$ cat src/rtl/sprite_pkg.sv
// -----------------------------------------------------------------------------
// sprite_pkg
// Purpose : Shared types and helpers for the sprite renderer slice.
//   coord_t      - 10-bit screen coordinate
//   SCREEN_W/H   - visible raster size
//   sprite_req_t - position/visibility record used for the shadow and active
//                  registers (carries hflip when SPRITE_HFLIP_EN is defined)
//   width_of()   - bit width needed to count 0..n-1 (never less than 1)
// Configuration macro: SPRITE_HFLIP_EN (adds the hflip field)
// -----------------------------------------------------------------------------
package sprite_pkg;

    typedef logic [9:0] coord_t;

    localparam int SCREEN_W = 640;
    localparam int SCREEN_H = 480;

    typedef struct packed {
        coord_t x;
        coord_t y;
        logic   show;
`ifdef SPRITE_HFLIP_EN
        logic   hflip;
`endif
    } sprite_req_t;

    function automatic int width_of(input int n);
        return (n > 1) ? $clog2(n) : 1;
    endfunction

endpackage

$ cat src/rtl/sprite_renderer_anim_ctr.sv
// -----------------------------------------------------------------------------
// sprite_anim_ctr
// Purpose : Animation frame counter. Every ANIM_DIV enabled frame_start pulses
//           advance frame_idx by one, wrapping FRAMES-1 -> 0. Because it only
//           moves on frame_start, frame_idx is stable across a visible frame.
// Ports   :
//   vga_clk     in   pixel clock
//   reset       in   asynchronous, active-high
//   frame_start in   one-cycle pulse at start of vertical blank
//   anim_en     in   advance enable (0 freezes divider and frame index)
//   frame_idx   out  current animation frame
// -----------------------------------------------------------------------------
module sprite_anim_ctr
    import sprite_pkg::*;
#(
    parameter int FRAMES   = 4,
    parameter int ANIM_DIV = 8,
    parameter int FIDX_W   = width_of(FRAMES)
) (
    input  logic              vga_clk,
    input  logic              reset,
    input  logic              frame_start,
    input  logic              anim_en,
    output logic [FIDX_W-1:0] frame_idx
);

    localparam int DIV_W = width_of(ANIM_DIV);

    logic [DIV_W-1:0]  r_div;
    logic [FIDX_W-1:0] r_frame;

    // Divider and frame index, both advancing only on enabled frame_start.
    always_ff @(posedge vga_clk or posedge reset) begin
        if (reset) begin
            r_div   <= '0;
            r_frame <= '0;
        end else if (frame_start && anim_en) begin
            if (r_div == DIV_W'(ANIM_DIV - 1)) begin
                r_div   <= '0;
                r_frame <= (r_frame == FIDX_W'(FRAMES - 1)) ? '0 : r_frame + FIDX_W'(1);
            end else begin
                r_div <= r_div + DIV_W'(1);
            end
        end
    end

    assign frame_idx = r_frame;

endmodule

$ cat src/rtl/sprite_renderer.sv
// -----------------------------------------------------------------------------
// sprite_renderer
// Purpose : Sprite pixel generator for the VGA path. Places an SPR_W x SPR_H
//           sprite at a runtime position with 2**SCALE_LOG2 scaling and
//           multi-frame animation, drives a synchronous sprite ROM and emits
//           palette index + opaque flag 3 cycles after DrawX/DrawY.
// Ports   :
//   vga_clk, reset          clock / async active-high reset
//   DrawX, DrawY            current raster position
//   frame_start             pulse at start of vertical blank
//   pos_x, pos_y, show_in   position request (valid/ready into shadow reg)
//   pos_valid / pos_ready   request handshake; ready = shadow empty
//   hflip_in                mirror request (only with SPRITE_HFLIP_EN)
//   anim_en                 animation advance enable
//   rom_addr / rom_q        sprite ROM address / data (1-cycle latency)
//   pix_index, pix_on       palette index and opaque flag
// Configuration macro: SPRITE_HFLIP_EN (horizontal mirroring)
// -----------------------------------------------------------------------------
module sprite_renderer
    import sprite_pkg::*;
#(
    parameter int SPR_W      = 16,
    parameter int SPR_H      = 16,
    parameter int FRAMES     = 4,
    parameter int SCALE_LOG2 = 1,
    parameter int IDX_W      = 2,
    parameter int TRANSP_IDX = 0,
    parameter int ANIM_DIV   = 8,
    parameter int ADDR_W     = $clog2(FRAMES * SPR_W * SPR_H)
) (
    input  logic              vga_clk,
    input  logic              reset,
    input  logic [9:0]        DrawX,
    input  logic [9:0]        DrawY,
    input  logic              frame_start,
    input  logic [9:0]        pos_x,
    input  logic [9:0]        pos_y,
    input  logic              show_in,
    input  logic              pos_valid,
    output logic              pos_ready,
`ifdef SPRITE_HFLIP_EN
    input  logic              hflip_in,
`endif
    input  logic              anim_en,
    output logic [ADDR_W-1:0] rom_addr,
    input  logic [IDX_W-1:0]  rom_q,
    output logic [IDX_W-1:0]  pix_index,
    output logic              pix_on
);

    localparam int FIDX_W = width_of(FRAMES);
    localparam int COL_W  = width_of(SPR_W);
    localparam int ROW_W  = width_of(SPR_H);
    localparam int BOX_W  = SPR_W << SCALE_LOG2;
    localparam int BOX_H  = SPR_H << SCALE_LOG2;

    sprite_req_t       w_req;
    sprite_req_t       r_shadow;
    sprite_req_t       r_active;
    logic              r_shadow_full;
    logic [FIDX_W-1:0] w_frame_idx;
    logic [10:0]       w_dx;
    logic [10:0]       w_dy;
    logic              w_in_box;
    logic [COL_W-1:0]  w_col_raw;
    logic [COL_W-1:0]  w_col;
    logic [ROW_W-1:0]  w_row;
    logic [ADDR_W-1:0] w_addr;
    logic [ADDR_W-1:0] r_rom_addr;
    logic              r_v1;
    logic              r_v2;
    logic [IDX_W-1:0]  r_pix_index;
    logic              r_pix_on;

    sprite_anim_ctr #(
        .FRAMES   (FRAMES),
        .ANIM_DIV (ANIM_DIV),
        .FIDX_W   (FIDX_W)
    ) u_anim (
        .vga_clk     (vga_clk),
        .reset       (reset),
        .frame_start (frame_start),
        .anim_en     (anim_en),
        .frame_idx   (w_frame_idx)
    );

    // Pack the incoming request into the shared record layout.
    always_comb begin
        w_req      = '0;
        w_req.x    = pos_x;
        w_req.y    = pos_y;
        w_req.show = show_in;
`ifdef SPRITE_HFLIP_EN
        w_req.hflip = hflip_in;
`endif
    end

    // Shadow capture and frame-boundary commit. Commit needs a full shadow and
    // capture needs an empty one, so a request arriving with frame_start waits
    // for the next frame_start.
    always_ff @(posedge vga_clk or posedge reset) begin
        if (reset) begin
            r_shadow      <= '0;
            r_active      <= '0;
            r_shadow_full <= 1'b0;
        end else if (frame_start && r_shadow_full) begin
            r_active      <= r_shadow;
            r_shadow_full <= 1'b0;
        end else if (pos_valid && !r_shadow_full) begin
            r_shadow      <= w_req;
            r_shadow_full <= 1'b1;
        end
    end

    assign pos_ready = ~r_shadow_full;

    // 11-bit differences: bit 10 set means the raster is left of / above the box.
    assign w_dx      = {1'b0, DrawX} - {1'b0, r_active.x};
    assign w_dy      = {1'b0, DrawY} - {1'b0, r_active.y};
    assign w_in_box  = !w_dx[10] && (w_dx < 11'(BOX_W)) &&
                       !w_dy[10] && (w_dy < 11'(BOX_H));
    assign w_col_raw = COL_W'(w_dx >> SCALE_LOG2);
    assign w_row     = ROW_W'(w_dy >> SCALE_LOG2);

    // Texel column, mirrored when the active record requests it.
    always_comb begin
        w_col = w_col_raw;
`ifdef SPRITE_HFLIP_EN
        if (r_active.hflip) begin
            w_col = COL_W'(SPR_W - 1) - w_col_raw;
        end else begin
            w_col = w_col_raw;
        end
`endif
    end

    assign w_addr = ADDR_W'(w_frame_idx) * ADDR_W'(SPR_W * SPR_H) +
                    ADDR_W'(w_row) * ADDR_W'(SPR_W) + ADDR_W'(w_col);

    // Three-stage pixel pipeline: address, ROM read, index/opaque decision.
    always_ff @(posedge vga_clk or posedge reset) begin
        if (reset) begin
            r_rom_addr  <= '0;
            r_v1        <= 1'b0;
            r_v2        <= 1'b0;
            r_pix_index <= '0;
            r_pix_on    <= 1'b0;
        end else begin
            if (w_in_box) begin
                r_rom_addr <= w_addr;
            end
            r_v1        <= w_in_box && r_active.show;
            r_v2        <= r_v1;
            r_pix_index <= r_v2 ? rom_q : '0;
            r_pix_on    <= r_v2 && (rom_q != IDX_W'(TRANSP_IDX));
        end
    end

    assign rom_addr  = r_rom_addr;
    assign pix_index = r_pix_index;
    assign pix_on    = r_pix_on;

endmodule
$ cat config.mk
export PLATFORM = ihp-sg13g2
export DESIGN_NAME = sprite_renderer
export DESIGN_NICKNAME = d
export VERILOG_FILES = /design/src/rtl/sprite_pkg.sv /design/src/rtl/sprite_renderer_anim_ctr.sv /design/src/rtl/sprite_renderer.sv
export SDC_FILE = /design/constraint.sdc
export NUM_CORES = 1
export LEC_CHECK = 0
export ABC_AREA = 1
export BUFFER_PORTS_ARGS = -buffer_cell sg13g2_buf_2
export CORE_MARGIN = 20
export CORE_UTILIZATION = 60
export CTS_CLUSTER_DIAMETER = 80
export CTS_CLUSTER_SIZE = 7
export DETAILED_ROUTE_END_ITERATION = 12
export PLACE_DENSITY = 0.87
export SETUP_SLACK_MARGIN = 0.2
export SLEW_MARGIN = 20
export SYNTH_ARGS = -nofsm -noshare
export SYNTH_HDL_FRONTEND = slang
export SYNTH_SLANG_ARGS = --single-unit
$ cat constraint.sdc
create_clock -name vga_clk -period 2.4 [get_ports vga_clk]
set_input_delay 0.12 -clock vga_clk [delete_from_list [all_inputs] [get_ports vga_clk]]
set_output_delay 0.12 -clock vga_clk [all_outputs]
set_load 0.03 [all_outputs]
After elaboration in Yosys (flattened, before gate mapping). Index checks and enable logic that the tools add are counted. W data, S select, Z words.

Register bits: 63. Bits in latches: 0. Bits in writable memories: 0. Memory bits (read-only): 0. Input port bits: 48. Output and inout bits: 14. Word-level logic and storage cells: 46. Memories kept: 0.

$add $sub $neg: 6. Multipliers: 0. Div/mod/pow operators: 0. Magnitude comparators: 2. Equal/unequal tests: 2. Shifts and indexed selects: 0. Multiplexer cells: 5. Bitwise logic cells: 2. Reductions and logical operators: 15.

Operators by type and width (number): $lt A11 B6 Y1 const B (2); $sub A10 B10 Y11 (2); $add A10 B4 Y10 (1); $add A10 B8 Y10 (1); $logic_and A1 B1 Y1 (8); $mux W2 (2); $reduce_and A2 Y1 (2); $reduce_bool A2 Y1 (2); $add A3 B1 Y3 const B (1); $eq A3 B3 Y1 const B (1); $logic_not A1 Y1 (3); $mux W3 (1); $add A2 B1 Y2 const B (1); $eq A2 B2 Y1 const B (1); $mux W1 (2); $not A1 Y1 (2).

Longest topological paths before layout. Gate-level depths: netlist (run 1).

Depth in word-level cells: 6. Mapped depth: 20. Mapped depth without buffers: 19.

By module. A second synthesis (run 1) with hierarchy kept.

Cell total of the unflattened synthesis: 357. Area total of the unflattened synthesis: 5846.0 µm².

Modules (own cells, without submodules): sprite_renderer (instances 1, cells an instance 330, area each 5403.2 µm², sequential area each 2841.4 µm²); sprite_anim_ctr (instances 1, cells an instance 27, area each 442.7 µm², sequential area each 244.9 µm²).

Worst setup path after synthesis (run 1). No wires, ideal clock.

Path kind: register -> register. Start: reg r_active[13] in the netlist's numbering. End: reg r_rom_addr[0], in the netlist rom_addr[0]. Library setup time: 0.120 ns. Arrival: 1.306 ns. Required time: 2.280 ns. Slack: 0.975 ns. Cell stages (with the launch flop): 17. Path buffers: 1. Clock period less this slack: 1.425 ns. Cells stage by stage: dfrbpq_1 -> xnor2_1 -> nor2b_2 -> nor2_2 -> o21ai_1 -> nand2_1 -> nand2_1 -> nand2_1 -> xor2_1 -> nand2_1 -> nor2_2 -> nand2_2 -> nor2_2 -> nand2_2 -> buf_8 -> nand2_2 -> nand2_1.

Longest elaborated chain between the ends: 5. Elaborated cells on any way between the ends: 6. Classes of those cells: add/sub: 1; order compare: 1; reduce/logical: 4.

RTL lines: start: declaration (line sprite_renderer.sv:59) `sprite_req_t r_active;`; start signal: assignment (line sprite_renderer.sv:107) `r_active <= r_shadow;`; $sub A10 B10 Y11 (*) (line sprite_renderer.sv:118) `assign w_dx = {1'b0, DrawX} - {1'b0, r_active.x};`; $lt A11 B6 Y1 / $logic_not A1 Y1 (equally long branches) (line sprite_renderer.sv:120) `assign w_in_box = !w_dx[10] && (w_dx < 11'(BOX_W)) &&`; $logic_and A1 B1 Y1 (*) (2 in a row) (line sprite_renderer.sv:120); $logic_and A1 B1 Y1 (*) (line sprite_renderer.sv:121) `!w_dy[10] && (w_dy < 11'(BOX_H));`; end signal: assignment (line sprite_renderer.sv:150) `r_rom_addr <= w_addr;`; end: declaration (line sprite_renderer.sv:69) `logic [ADDR_W-1:0] r_rom_addr;`.

Every way passes the cells marked *; elsewhere a longest branch is shown, timed or not. A chain may end at the register's enable or synchronous reset.

Worst setup path after layout (run 1).
Start: reg r_active[13] in the netlist's numbering. End: reg r_rom_addr[1], in the netlist rom_addr[1].

Longest elaborated chain between the ends: 5. Elaborated cells on any way between the ends: 7. Classes of those cells: add/sub: 2; order compare: 1; reduce/logical: 4.

RTL lines (line): $sub A10 B10 Y11 (*) (sprite_renderer.sv:118); $lt A11 B6 Y1 / $logic_not A1 Y1 (equally long branches) (sprite_renderer.sv:120); $logic_and A1 B1 Y1 (2 in a row) (sprite_renderer.sv:120); $logic_and A1 B1 Y1 (sprite_renderer.sv:121).

Marked as above.

==> results of run 1 <==
-- what timing repair did --
action | 4_1_cts | 5_1_grt
gates resized for setup | 0 | 0
hold endpoints to repair | 26 | 0
hold buffers | 25 | 0
-- layout by cell type, fill, tap and decap left out, types with 11 or more instances in the layout --
master / n
dlygate4sd3_1: 25
inv_1: 22
nor2_1: 16
nand2_2: 17
nand2b_1: 11
dfrbpq_1: 63
mux2_1: 30
buf_1: 19
nand3_1: 18
a21oi_1: 18
nand2_1: 49
buf_8: 16
buf_2: 61
xnor2_1: 19
-- power groups by stage --
stage               clock [mW]  combinational, mW  sequential (mW)
floorplan                    0              0.525             1.89
global placement             0              0.658             1.88
detailed placement           0              0.682             1.89
CTS                      0.792              0.710             1.88
global route             0.839              0.784             1.90
finish                   0.778              0.709             1.88
-- sequential cells by signal, indices dropped and copies added (netlist names), 2 cells and up --
name	flops
u_anim.frame_idx	2
rom_addr	10
u_anim.r_div	3
r_active	21
pix_index	2
r_shadow	21
-- path summary, 6_finish.rpt --
check	endpoint	start
max in group asynchronous	r_active[0]	reset
worst max register to register	rom_addr[1]	r_active[13]
worst min-delay path	r_shadow_full	reset
min in group vga_clk	rom_addr[4]	DrawY[0]
worst min register to register	r_v2	r_v1
worst max-delay path	rom_addr[1]	r_active[13]
-- layout make-up --
cell class                 count  area (µm²)  area share [%]
timing repair buffer         105        1100           15.63
clock inverter                 1       5.443         0.07740
sequential                    63        3086           43.89
inverter                      25       154.2           2.193
multi-input combinational    212        2295           32.64
clock buffer                  17       391.9           5.573
-- cells by family after synthesis --
family	count (synthesis)	share of synthesized area, %
compound gates	28	4.700
xor+xnor	26	6.699
buf+inv	33	4.477
flops	63	54.78
mux	31	10.02
simple gates	127	19.32
-- critical path: cells and delay by family (launching register included) --
| kind | cells | cell delay, ns |
|---|---|---|
| flops | 1 | 0.21 |
| simple gates | 14 | 1.14 |
| buf+inv | 1 | 0.19 |
| xor+xnor | 1 | 0.14 |
-- through the flow --
step,instances,util [%],power [mW],setup WS [ns]
floorplan,308,-,2.413,0.9679
global placement,380,71.14,2.542,0.7245
detailed placement,380,71.14,2.576,0.6291
CTS,423,80.35,3.386,0.6187
global route,423,80.35,3.527,0.4169
finish,423,80.35,3.369,0.6247
-- routing by layer --
metal	GRT usage (%)	wire, µm
Metal5	0	0
Metal4	0	284
Metal3	10.09	3659
Metal2	19.85	5387
==> impl_metrics.toml, run 1 <==
[run_status]
status = "finished, violations left"
violations = "max-fanout violations"

[power]
switching_share_pct = 21.99
p_leak_nw = 172.2
power.density_nw_per_um2 = 479.0
pwr-share-clk_pct = 23.1
p_int_mw = 2.628
seqPwrFrac_pct = 55.9
ir_drop_v = 0.004328
p_comb_share_pct = 21.0
p_switching_uw = 740.8

[layout]
nNetsFinal = 472
fillCellCount = 308
drive_above_1_share_pct = 26.24
area_delta_synth_final_pct = 24.83
fin_area_um2 = 7033
antenna_cells = 0

[clock_network]
cts_buffers = 17
path_clk_slew_ns = 0.03
cts-htree-levels = 4
cts_setup_buffers = 0
clock-sinks = 63
root_buffer = "buf_4"
tritoncts = "built"
clk_latency_ns = 0.34
cts_max_path_buffers = 2

[route]
via_per_inst = 5.433
route.detailed.drc = 0
dr.pass1.iters = 5
routedWlPerCell_um = 22.06
drt_iter0_drc = 85
drtAntennaViolNets = 0
wl_um = 9332
vias = 2298

[critical_path]
ff2ff_path_depth = 16
crit_arrival_ns = 1.98
cpMaxStageDelayCell = "dfrbpq_1"
crit_required_ns = 2.61
crit_type = "flop to flop"
worstSetupStartpointType = "flop"
critPathMaxFanout = 6
cpMostUsedCell = "nand2_2"
path_cells = "xnor2_1 -> nor2b_2 -> nor2_2 -> nand2_2 -> nand3_1 -> nand2_1 -> nand3_1 -> nand2_2 -> nand3_1 -> nand2_1 -> nand2_2 -> nor2_2 -> nand2_2 -> buf_1 -> nand2_2 -> nand2_1"
rrSetupSlack_ns = 0.62
end_kind = "flop"
slowest_delay_ns = 0.21

[floorplanning]
chipWidth_um = 136.9
die-area_um2 = 18740
start_util_pct = 64.37
coreArea_um2 = 8753
chipHeight_um = 136.9
num_io_pins = 62
rows = 24
taps = 0

[global_routing]
grt_pass1_vias = 2408
grt_max_degree = 17
grt_use_total_pct = 7.177
gr-total-overflow = 0
antenna_found_initial = 0
grt_first_pass_wirelength_um = 15000

[timing]
fin_skew_ns = 0.01387
rsz0062_at_grt = "no"
period_share_pct = 73.97
fin_setup_tns_ns = 0
period_needed_ns = 1.775
finalMaxSlewViolations = 0
setup_viol = 0
hold_slack_ns = 0.1075
worst_pin_slew_ns = 0.2485
hold_violations = 0
relSlewSlack_pct = 90.09
max_freq_mhz = 563.3
drv_fanout = 1

[run]
cap_violations = 0

[yosys]
yosysUniqueCellTypes = 24
synth_nets = 356
synth-main-ff-cell = "dfrbpq_1"
synth.cell_area_um2 = 5634
ys_warn_count = 1
seq_area_frac_synth_pct = 54.78
synth_top_area_share_pct = 54.78
synth_common_cells = "dfrbpq_1 (63), nand2_1 (49), mux2_1 (30)"
synth-seq-cells = 63
ys_top_cells_by_area = "dfrbpq_1 (55%), mux2_1 (9.7%), nand2_1 (6.3%)"
synth.most_common_cell = "dfrbpq_1"
syn_inst = 308
syn_avg_cell_area_um2 = 18.29
yosys.area.top_type = "dfrbpq_1"

[min_path]
hold_class = "input port to async pin"

[placement]
dp_hpwl_um = 7165
placed_area_um2 = 6227
gp_congestion = 0.5315
portBuffers = 61
(Power assumes the default switching activity.)
==> run 2, diff against run 1 <==
ABC_AREA = 0   (was 1)
CORE_UTILIZATION = 50   (was 60)
PLACE_DENSITY = 0.77   (was 0.87)
clock period = 1.45 ns   (was 2.4 ns; I/O delays follow)
==> run 2 against run 1 <==
The flow finishes with violations (max-fanout violations, negative setup slack). Critical path depth down 5. Via count up 1.2%. Wire length about the same. Clock power up 66%. Non-clock buffer count up 39. Largest cell class unchanged.
==> impl_metrics.toml, run 2 <==
[run_status]
status = "finished, violations left"
violations = "max-fanout violations, negative setup slack"

[floorplanning]
die-area_um2 = 21270
chipHeight_um = 145.9
chipWidth_um = 145.9
taps = 0
num_io_pins = 62
start_util_pct = 51.99
coreArea_um2 = 10780
rows = 27

[yosys]
seq_area_frac_synth_pct = 55.08
synth_top_area_share_pct = 55.08
synth.most_common_cell = "dfrbpq_1"
yosys.area.top_type = "dfrbpq_1"
synth-main-ff-cell = "dfrbpq_1"
syn_inst = 275
synth-seq-cells = 63
ys_warn_count = 1
yosysUniqueCellTypes = 24
syn_avg_cell_area_um2 = 20.37
ys_top_cells_by_area = "dfrbpq_1 (55%), mux2_1 (17%), xnor2_1 (4.7%)"
synth_nets = 323
synth_common_cells = "dfrbpq_1 (63), mux2_1 (53), xnor2_1 (18)"
synth.cell_area_um2 = 5603

[route]
drtAntennaViolNets = 0
metal4_length_um = 236
route.detailed.drc = 0
drt_iter0_drc = 112
via_per_inst = 5.384
wl_metal2_um = 5305
vias = 2326
wl_um = 9323
dr.pass1.iters = 4
detailroute.wirelength.metal3_um = 3781
routedWlPerCell_um = 21.58

[timing]
hold_violations = 0
finalMaxSlewViolations = 0
period_share_pct = 119.2
fin_skew_ns = 0.005960
relSlewSlack_pct = 83.22
period_needed_ns = 1.728
rsz0062_at_grt = "yes"
setup_viol = 11
setup_ws_ns = -0.2781
worst_pin_slew_ns = 0.4207
hold_slack_ns = 0.07648
max_freq_mhz = 578.7
drv_fanout = 1

[global_routing]
gr-total-overflow = 0
antenna_found_initial = 0
grt_max_degree = 17
grt_pass1_vias = 2410
grt_use_total_pct = 6.208
grt_first_pass_wirelength_um = 14540

[layout]
area_delta_synth_final_pct = 32.22
fin_area_um2 = 7408
nNetsFinal = 481
layout_common_cells = "buf_2 (66), dfrbpq_1 (62), mux2_1 (53)"
antenna_cells = 0
drive_above_1_share_pct = 21.06
layout_commonest_cell = "buf_2"

[placement]
gp_congestion = 0.5074
placed_area_um2 = 6535
dp_hpwl_um = 7302
portBuffers = 61

[clock_network]
root_buffer = "buf_4"
path_clk_slew_ns = 0.03
clk_latency_ns = 0.33
tritoncts = "built"
cts_max_path_buffers = 2
clock-sinks = 63
cts_buffers = 17
cts-htree-levels = 4

[critical_path]
crit_type = "flop to flop"
crit_required_ns = 1.66
worstSetupStartpointType = "flop"
crit_arrival_ns = 1.94
end_kind = "flop"
critPathMaxFanout = 4

[power]
p_leak_nw = 275.2
power.density_nw_per_um2 = 809.3
ir_drop_v = 0.006394

[min_path]
hold_class = "input port to flop"

[run]
cap_violations = 0
==> run 2: changes by cell type after synthesis, sizes merged, moves of 4 or more <==
cell,before,now
nor2b,8,15
a21oi,19,10
nor3,1,6
mux2,31,53
nor2,23,14
and2,0,5
o21ai,6,13
nand2b,11,16
nand2,66,15
nand3,18,6
a221oi,0,5
inv,25,12
nand4,0,4
==> run 2: worst max-delay path: stages, from the launching register on <==
cell and delay [ns]:
dfrbpq_2 0.18, nand2b_1 0.10, a221oi_1 0.14, buf_2 0.12, o21ai_1 0.09, a221oi_1 0.19
mux2_1 0.15, nand4_1 0.10, nor3_1 0.11, nand4_1 0.15, buf_2 0.14, mux2_1 0.13
==> run 2: routing by layer <==
metal	share of wire [%]	vias to the layer above	GRT usage, %
Metal5	0	-	0
Metal4	2.5	0	0
Metal3	41	51	9.427
Metal2	57	963	16.25
Metal1	-	1312	-
==> run 2: metrics by stage <==
stage	setup WS, ns	setup TNS [ns]	total power, mW	instances	utilization (%)
2_1_floorplan	-0.1736	-1.704	4.205	275	-
3_3_place_gp	-0.1950	-2.059	4.593	382	60.64
3_5_place_dp	-0.2899	-3.081	4.647	382	60.64
4_1_cts	-0.2571	-2.717	6.012	430	68.57
5_1_grt	-0.4582	-4.836	6.284	432	68.74
6_report	-0.2781	-2.938	5.995	432	68.74
==> run 2: path summary, 6_finish.rpt <==
| check | depth (start not counted) | to | startpoint | slack [ns] |
|---|---|---|---|---|
| worst max-delay path | 11 | rom_addr[0] | r_active[12] | -0.28 |
| worst min-delay path | 4 | rom_addr[3] | DrawX[4] | 0.08 |
| worst max register to register | 11 | rom_addr[0] | r_active[12] | -0.28 |
| worst min register to register | 0 | r_v2 | r_v1 | 0.20 |
| max in group asynchronous | 5 | r_shadow[17] | reset | 0.65 |
| min in group asynchronous | 3 | r_active[6] | reset | 0.33 |
==> run 2: final cells by class <==
| type | count | area [µm²] |
|---|---|---|
| Fill cell | 472 | 3369 |
| Sequential cell | 63 | 3088 |
| Multi-Input combinational cell | 195 | 2415 |
| Timing Repair Buffer | 144 | 1441 |
| Clock buffer | 17 | 391.9 |
| Inverter | 12 | 67.13 |
| Clock inverter | 1 | 5.443 |
==> run 2: repair_timing <==
item / in CTS / in global routing
hold buffers: 26 / 0
endpoints found under the setup margin: 11 / 11
setup buffers: 4 / 2
pin swaps: 3 / 1
gates resized for setup: 0 / 1
hold endpoints to repair: 27 / 0
==> run 2: kinds of logic (layout without fill, tap and decap cells) <==
logic type | after synthesis | after routing | share of synthesized area (%)
simple gates | 85 | 85 | 13.28
mux | 53 | 53 | 17.16
flops | 63 | 63 | 55.08
buf+inv | 17 | 174 | 1.943
compound gates | 31 | 31 | 5.797
xor+xnor | 26 | 26 | 6.736
==> run 2: power by group <==
part | total [mW] | switching, mW | internal [mW]
logic | 1.45 | 0.616 | 0.835
clock network | 1.29 | 0.459 | 0.831
registers | 3.25 | 0.234 | 3.02
total | 6.00 | 1.31 | 4.69
==> run 3, diff against run 2 <==
CELL_PAD_IN_SITES_DETAIL_PLACEMENT = 0   (was not set)
CELL_PAD_IN_SITES_GLOBAL_PLACEMENT = 1   (was not set)
CORE_UTILIZATION = 41   (was 50)
PLACE_DENSITY = 0.88   (was 0.77)
==> run 3 against run 2 <==
The flow still finishes with violations (max-fanout violations, negative setup slack). Setup slack got worse by 0.060 ns. Clock skew fell by 0.0019 ns. Sequential power barely moved. Global-route usage fell by 0.099 points. Die area rose by 16%. Hold slack improved by 0.023 ns. Via count rose by 3.3%. Sequential cell count did not move. Register-to-register slack got worse by 0.06 ns. Critical endpoint is now rom_addr[5]. Final area rose by 0.73%. Critical path depth rose by 1. Largest power group unchanged. Cell count rose by 1.4%.
==> impl_metrics.toml, run 3 (synthesized netlist as in run 2, its figures left out) <==
[run_status]
status = "finished, violations left"
violations = "max-fanout violations, negative setup slack"

[clock_network]
cts_buffers = 17
path_clk_slew_ns = 0.03
root_buffer = "buf_4"
tritoncts = "built"
cts_max_path_buffers = 2
clock-sinks = 63
clk_latency_ns = 0.33
cts-htree-levels = 4

[layout]
finalNonFillerCells = 438
layout_commonest_cell = "buf_2"
antenna_cells = 0
drive_above_1_share_pct = 21.69
fin_area_um2 = 7463
layout_common_cells = "buf_2 (69), dfrbpq_1 (63), mux2_1 (53), buf_1 (53), dlygate4sd3_1 (26)"
area_delta_synth_final_pct = 33.19
nNetsFinal = 487
fillCellCount = 678
fin_util_pct = 56.42

[global_routing]
gr-total-overflow = 0
grt_pass1_vias = 2550
grt_util_metal2_pct = 15.91
use_metal3_pct = 9.313
busiest_layer = "Metal2"
grt_max_degree = 17
grt_use_total_pct = 6.109
metal4_usage_pct = 0
antenna_found_initial = 0
grt_first_pass_wirelength_um = 16170

[floorplanning]
coreArea_um2 = 13230
die-area_um2 = 24620
chipHeight_um = 156.9
start_util_pct = 42.36
chipWidth_um = 156.9
num_io_pins = 62
rows = 30
taps = 0

[timing]
fin_setup_tns_ns = -3.592
fin_skew_ns = 0.004101
setup_viol = 11
setup_ws_ns = -0.3386
worst_pin_slew_ns = 0.2785
finalMaxSlewViolations = 0
max_freq_mhz = 559.1
rsz0062_at_grt = "yes"
relSlewSlack_pct = 88.89
period_share_pct = 123.4
hold_slack_ns = 0.09920
period_needed_ns = 1.789
hold_violations = 0
drv_fanout = 1

[power]
power.density_nw_per_um2 = 807.8
power_mw = 6.029
ir_drop_v = 0.01728
p_leak_nw = 420.6

[placement]
placed_area_um2 = 6557
dp_slack_ns = -0.3174
portBuffers = 61
dp_hpwl_um = 7938
gp_congestion = 0.5099
placedCellCount = 387

[route]
wl_um = 10350
wl_metal2_um = 5989
via_per_inst = 5.486
detailroute.wirelength.metal3_um = 4270
drt_iter0_drc = 80
metal4_length_um = 91
route.detailed.drc = 0
dr.pass1.iters = 4
vias = 2403
routedWlPerCell_um = 23.63
drtAntennaViolNets = 0

[min_path]
hp-start = "DrawY[4]"
hold_class = "input port to flop"

[critical_path]
end_kind = "flop"
crit_arrival_ns = 2.00
crit_type = "flop to flop"
startpoint = "r_active[12]"
worstSetupStartpointType = "flop"
r2r-start = "r_active[12]"
crit_required_ns = 1.66
critPathMaxFanout = 7

[run]
cap_violations = 0
run 3: report_power, final:
group          switching [mW]  internal (mW)  total [mW]
registers               0.230           3.02        3.25
clock network           0.471          0.831        1.30
logic                   0.644          0.834        1.48
total                    1.35           4.68        6.03
run 3: path summary, 6_finish.rpt:
path | end | slack [ns] | depth (start not counted)
worst max-delay path | rom_addr[5] | -0.34 | 12
worst min register to register | r_v2 | 0.20 | 0
max in group asynchronous | r_active[5] | 0.52 | 5
worst min-delay path | rom_addr[7] | 0.1 | 4
worst max register to register | rom_addr[5] | -0.34 | 12
min in group asynchronous | r_shadow[12] | 0.37 | 3
run 3: repair_timing:
item	CTS	global route
setup endpoints to repair	11	11
gates resized for setup	2	2
endpoints found under the hold margin	29	0
setup buffers	4	3
hold buffers	26	0
pin swaps	2	3
run 3: cell type report:
type	count	area, µm²	share of cell area, %
Sequential cell	63	3086	41.36
Multi-Input combinational cell	195	2429	32.56
Timing Repair Buffer	150	1482	19.86
Clock buffer	17	391.9	5.252
Inverter	12	67.13	0.8996
Clock inverter	1	5.443	0.07294
run 3: metal layers:
layer / vias to the layer above / share of wire, %
Metal2: 1048 / 58
Metal4: 0 / 0.88
Metal1: 1324 / -
Metal5: - / 0
Metal3: 31 / 41
run 3: critical path: stages (launching register included):
cell and delay (ns):
dfrbpq_1 0.18, nand2b_2 0.11, a221oi_1 0.17, buf_2 0.14, o21ai_1 0.09, a221oi_1 0.17
mux2_1 0.14, nand4_1 0.09, nor3_1 0.11, nand4_1 0.12, buf_2 0.13, buf_8 0.09
mux2_1 0.13
